[src/rtl/pe_mem_responder.sv]
`default_nettype none
// ============================================================================
// Module   : pe_mem_responder
// Purpose  : Word-addressed local store that answers processing-element read
//            requests with a fixed number of wait states, a one-cycle
//            acknowledge and an out-of-range error flag. A separate preload
//            write port fills the store in any state.
// Revision : 1.0  initial release
// ============================================================================
module pe_mem_responder #(
   parameter int DEPTH       = 64,  // 32-bit words of storage, power of two
   parameter int WAIT_CYCLES = 2    // wait states between capture and ack
) (
   input  logic        clk,
   input  logic        reset,        // asynchronous, active low
   input  logic        mem_read,
   input  logic [31:0] mem_address,
   output logic        mem_ack,
   output logic [31:0] mem_Message,
   output logic        mem_err,
   output logic        busy,
   input  logic        wr_en,
   input  logic [31:0] wr_addr,
   input  logic [31:0] wr_data
);

   // Index width; addresses are byte addresses so the index starts at bit 2.
   localparam int         AW        = (DEPTH > 1) ? $clog2(DEPTH) : 1;
   localparam logic [3:0] WAIT_INIT = 4'(WAIT_CYCLES);

   typedef enum logic [1:0] {
      ST_IDLE = 2'd0,
      ST_WAIT = 2'd1,
      ST_ACK  = 2'd2,
      ST_HOLD = 2'd3
   } state_t;

   // ------------------------------------------------------------------------
   // Address decode for the request and preload ports
   // ------------------------------------------------------------------------
   logic [AW-1:0] rd_idx;
   logic          rd_in_range;
   logic [AW-1:0] wr_idx;
   logic          wr_in_range;
   logic          unused_addr_lsbs;

   assign rd_idx      = mem_address[AW+1:2];
   assign rd_in_range = (mem_address[31:AW+2] == '0);
   assign wr_idx      = wr_addr[AW+1:2];
   assign wr_in_range = (wr_addr[31:AW+2] == '0);

   // Byte-lane bits carry no meaning for word accesses.
   assign unused_addr_lsbs = ^{mem_address[1:0], wr_addr[1:0]};

   // ------------------------------------------------------------------------
   // Storage (never reset; contents undefined until preloaded)
   // ------------------------------------------------------------------------
   logic [31:0] mem [DEPTH];

   // Preload writes land on any edge; out-of-range addresses are dropped.
   always_ff @(posedge clk) begin
      if (wr_en && wr_in_range) begin
         mem[wr_idx] <= wr_data;
      end
   end

   // ------------------------------------------------------------------------
   // Request FSM
   // ------------------------------------------------------------------------
   state_t        state_q, state_d;
   logic [3:0]    cnt_q,   cnt_d;
   logic [AW-1:0] idx_q,   idx_d;
   logic          oor_q,   oor_d;
   logic          ack_q,   ack_d;
   logic [31:0]   msg_q,   msg_d;
   logic          err_q,   err_d;

   // Next-state and registered-output logic. The storage read happens on the
   // WAIT->ACK edge, so a preload write on that same edge is not seen.
   always_comb begin
      state_d = state_q;
      cnt_d   = cnt_q;
      idx_d   = idx_q;
      oor_d   = oor_q;
      ack_d   = 1'b0;
      msg_d   = '0;
      err_d   = 1'b0;

      case (state_q)
         ST_IDLE: begin
            if (mem_read) begin
               state_d = ST_WAIT;
               cnt_d   = WAIT_INIT;
               idx_d   = rd_idx;
               oor_d   = !rd_in_range;
            end
         end
         ST_WAIT: begin
            // A dropped mem_read does not abort: the request was captured.
            if (cnt_q == 4'd0) begin
               state_d = ST_ACK;
               ack_d   = 1'b1;
               if (oor_q) begin
                  err_d = 1'b1;
               end else begin
                  msg_d = mem[idx_q];
               end
            end else begin
               cnt_d = cnt_q - 4'd1;
            end
         end
         ST_ACK: begin
            state_d = ST_HOLD;
         end
         ST_HOLD: begin
            // Wait for the requester to release so a held request is served once.
            if (!mem_read) begin
               state_d = ST_IDLE;
            end
         end
         default: begin
            state_d = ST_IDLE;
         end
      endcase
   end

   // State and output registers with asynchronous active-low reset.
   always_ff @(posedge clk or negedge reset) begin
      if (!reset) begin
         state_q <= ST_IDLE;
         cnt_q   <= 4'd0;
         idx_q   <= '0;
         oor_q   <= 1'b0;
         ack_q   <= 1'b0;
         msg_q   <= '0;
         err_q   <= 1'b0;
      end else begin
         state_q <= state_d;
         cnt_q   <= cnt_d;
         idx_q   <= idx_d;
         oor_q   <= oor_d;
         ack_q   <= ack_d;
         msg_q   <= msg_d;
         err_q   <= err_d;
      end
   end

   assign mem_ack     = ack_q;
   assign mem_Message = msg_q;
   assign mem_err     = err_q;
   assign busy        = (state_q != ST_IDLE);

endmodule
`default_nettype wire

[config.mk]
export PLATFORM = ihp-sg13g2
export DESIGN_NAME = pe_mem_responder
export DESIGN_NICKNAME = d
export VERILOG_FILES = /design/src/rtl/pe_mem_responder.sv
export SDC_FILE = /design/constraint.sdc
export NUM_CORES = 2
export LEC_CHECK = 0
export BUFFER_PORTS_ARGS = -buffer_cell sg13g2_buf_2
export CAP_MARGIN = 15
export CORE_MARGIN = 20
export CORE_UTILIZATION = 55
export DETAILED_ROUTE_END_ITERATION = 10
export GPL_ROUTABILITY_DRIVEN = 0
export HOLD_SLACK_MARGIN = 0.1
export PLACE_DENSITY = 0.72
export SLEW_MARGIN = 20
export SYNTH_ARGS = -nofsm -noshare
export SYNTH_HDL_FRONTEND = slang
export SYNTH_SLANG_ARGS = --single-unit
export TNS_END_PERCENT = 30
[constraint.sdc]
create_clock -name clk -period 2 [get_ports clk]
set_clock_uncertainty 0.2 [all_clocks]
set_input_delay 0.2 -clock clk [delete_from_list [all_inputs] [get_ports clk]]
set_output_delay 0.2 -clock clk [all_outputs]
set_load 0.02 [all_outputs]
==> metrics.txt <==
final hold slack=113 ps; clock latency on the worst-skew pair=470 ps; Final Worst Setup Slack=-119 ps; CP max-delay cell=buf_1; sequential power share=0.461; n_taps=0; multiplexer share of the synthesized area=0.325; boundary pin count=135; Placed Area=204000 um2; # nets final=9542; synth warn=1; Finished Layout Cells=9460; Metal2 WL=205000 um; violated checks=max-fanout violations, negative setup slack; status=finished, violations left; Metal3 WL=189000 um; Critical Path Source=idx_q[5]$_DFFE_PN0P_; IR drop worst, VDD=20.2 mV; wire length per cell=42.5 um; Design Power=0.124 W; switching share of power=0.194; cell count after placement=8971; CTS tree=built; Distinct cells, synth=34; RSZ-0062 raised after global routing=yes; DR top layer=Metal5; clock tree sinks=2095; CP required=2140 ps; GRT Residual Overflow=0; CP max FO=8; P_int=0.0997 W; worst slew pin tran=508 ps; sum of buffers and inverters on the critical path=4; Vias=58.8k; Min-Delay Path Class=reg2reg; reg2reg start=idx_q[5]$_DFFE_PN0P_; fin crit period=2120 ps; Inserted Clock Buffers=343; commonest cells in the netlist=mux2_1 (2122), dfrbpq_1 (2095), mux4_1 (548), buf_1 (284), buf_8 (159); share of cells above drive strength 1=0.151; CP arrival=2260 ps; Setup-failing EPs final=5; 1st-iter DRT viols=2978; global-route wire length before repair=568000 um; Comb pwr share=0.219; site row count=151; H-tree depth=6; Most common cell on crit path=buf_2; Metal4 Wirelength=7550 um; number of vias per cell=6.22; Switch Pwr=0.0240 W; CP cell instances=buf_1 -> nand3_1 -> buf_2 -> a221oi_1 -> buf_2 -> o21ai_1 -> nand2_2 -> buf_8; WS Path Type=reg2reg; maxcap violations=0; initial antenna violation count=10; Simple-Gate Fraction of Synth Area=0.0203; Die Wd=616 um; final worst path period share=1.06; CP top delay family=buffers and inverters; Worst slew margin=0.797; Synth area leader=dfrbpq_1; critical path depth in cells=8; Worst Setup EP=mem_Message[13]$_DFF_PN0_; crit path launch type=flip-flop; setup TNS=-279 ps; Synth area leaders=dfrbpq_1 (56%), mux2_1 (21%), mux4_1 (11%), buf_16 (3.6%), buf_8 (2.1%); worst reg2reg setup slack=-120 ps; die height=616 um; sequential share of the synthesized area=0.562; ys flop type=dfrbpq_1; Pre-antenna DRT Iters=5; synthesized instance count=6178; Final Hold Violating Endpoints=0; Post-Synthesis Cell Area=183000 um2; most frequent cell after synthesis=mux2_1; r2r endpoint=mem_Message[13]$_DFF_PN0_; Compound-Gate Fraction of Synth Area=0.0134; Critical Path End Type=flip-flop; Clock Tree Buf Depth=4; Post-DRT Antenna Nets=0; global router's overall resource usage=0.133; largest net degree at the start of global routing=17; CTS clk-pin slew, worst paths=20 ps; top cell type's share of synthesized area=0.562; routed wire length=402000 um; Critical Path Max Stage Delay=400 ps; Worst Reg-to-Reg Cells=8; dpl hpwl=305000 um; largest family of logic cells by synthesized area=multiplexers; clock power share=0.320; design area=224000 um2; Max Clk Rate=0.472 GHz; clock root cell=buf_16; Post-route DRC=0; Synth Register Bits=2095; xor/xnor share of the synthesized area=0.0000795; P_leak=8510 nW; core box area=329000 um2; initial core utilization=0.556; Syn Area/Cell=29.6 um2; area of the die=380000 um2; Power Dens Cells=552 nW/um2; count of buffers from port buffering=130; max-fanout violation count=1; vias in the first global route=64.0k; Max Slew Vio Count=0; synthesis-to-finish area growth=22.6%
-- cell usage in the layout, fill, tap and decap left out, types with 55 or more instances in the layout --
| cell | n |
|---|---|
| buf_2 | 334 |
| mux4_1 | 548 |
| nand2b_1 | 74 |
| dfrbpq_1 | 2090 |
| a22oi_1 | 55 |
| buf_4 | 227 |
| buf_1 | 571 |
| tiehi | 2048 |
| buf_8 | 259 |
| o21ai_1 | 117 |
| nand2_1 | 66 |
| dlygate4sd3_1 | 89 |
| mux2_1 | 2120 |
| nand2_2 | 69 |
| buf_16 | 501 |
-- kinds of logic (layout without fill, tap and decap cells) --
logic type      Yosys count  in the layout
simple gates            397            397
flops                  2095           2095
compound gates          248            248
other cells               1           2049
xor+xnor                  1              1
mux                    2670           2670
buf+inv                 766           2000
-- registers in the layout, indices dropped and copies added (netlist names) --
| signal | flops |
|---|---|
| oor_q | 1 |
| state_q | 2 |
| mem | 2048 |
| cnt_q | 4 |
| mem_ack | 1 |
| idx_q | 6 |
| mem_err | 1 |
| mem_Message | 32 |
-- timing repair --
| item | 4_1_cts | 5_1_grt |
|---|---|---|
| setup buffers | 26 | 14 |
| hold endpoints to repair | 1652 | 0 |
| setup endpoints to repair | 27 | 32 |
| hold buffers | 89 | 0 |
| resized for setup | 99 | 70 |
| pin swaps | 29 | 26 |
-- worst min path at each step --
stage / startpoint / end / slack [ps] / cells past startpoint
final: mem[44][3]$_DFFE_PP_ / mem[44][3]$_DFFE_PP_ / 110 / 1
after global routing: mem[36][21]$_DFFE_PP_ / mem[36][21]$_DFFE_PP_ / 120 / 1
after CTS: wr_data[18] / mem[10][18]$_DFFE_PP_ / 110 / 3
after detailed placement: oor_q$_DFFE_PN0P_ / mem_err$_DFF_PN0_ / 80 / 1
after global placement: oor_q$_DFFE_PN0P_ / mem_err$_DFF_PN0_ / 70 / 1
after floorplan: oor_q$_DFFE_PN0P_ / mem_err$_DFF_PN0_ / 60 / 1
-- metal layers --
| metal | up-vias | track usage |
|---|---|---|
| Metal5 | - | 0 |
| Metal4 | 8 | 0.00251 |
| Metal3 | 896 | 0.230 |
| Metal2 | 28500 | 0.306 |
| Metal1 | 29500 | - |
-- cell type report --
| type | instances | area, um2 |
|---|---|---|
| Sequential cell | 2095 | 103000 |
| Clock inverter | 1 | 5.44 |
| Clock buffer | 361 | 16400 |
| Tie cell | 2048 | 14900 |
| Timing Repair Buffer | 1620 | 24400 |
| Antenna cell | 1 | 5.44 |
| Fill cell | 13200 | 105000 |
| Inverter | 18 | 107 |
| Multi-Input combinational cell | 3316 | 65700 |
-- power groups by stage --
stage               combinational [W]  sequential (W)  clock, W
floorplan                      0.0184          0.0574         0
global placement               0.0252          0.0574         0
detailed placement             0.0253          0.0574         0
CTS                            0.0264          0.0570    0.0394
global route                   0.0280          0.0570    0.0410
finish                         0.0271          0.0570    0.0396
-- per-stage QoR --
step / utilization / setup WS (ps)
2_1_floorplan: - / 405
3_3_place_gp: 0.622 / -253
3_5_place_dp: 0.622 / -716
4_1_cts: 0.679 / -92.5
5_1_grt: 0.681 / -138
6_report: 0.681 / -119
No activity file was read; power rests on OpenSTA's default activity.
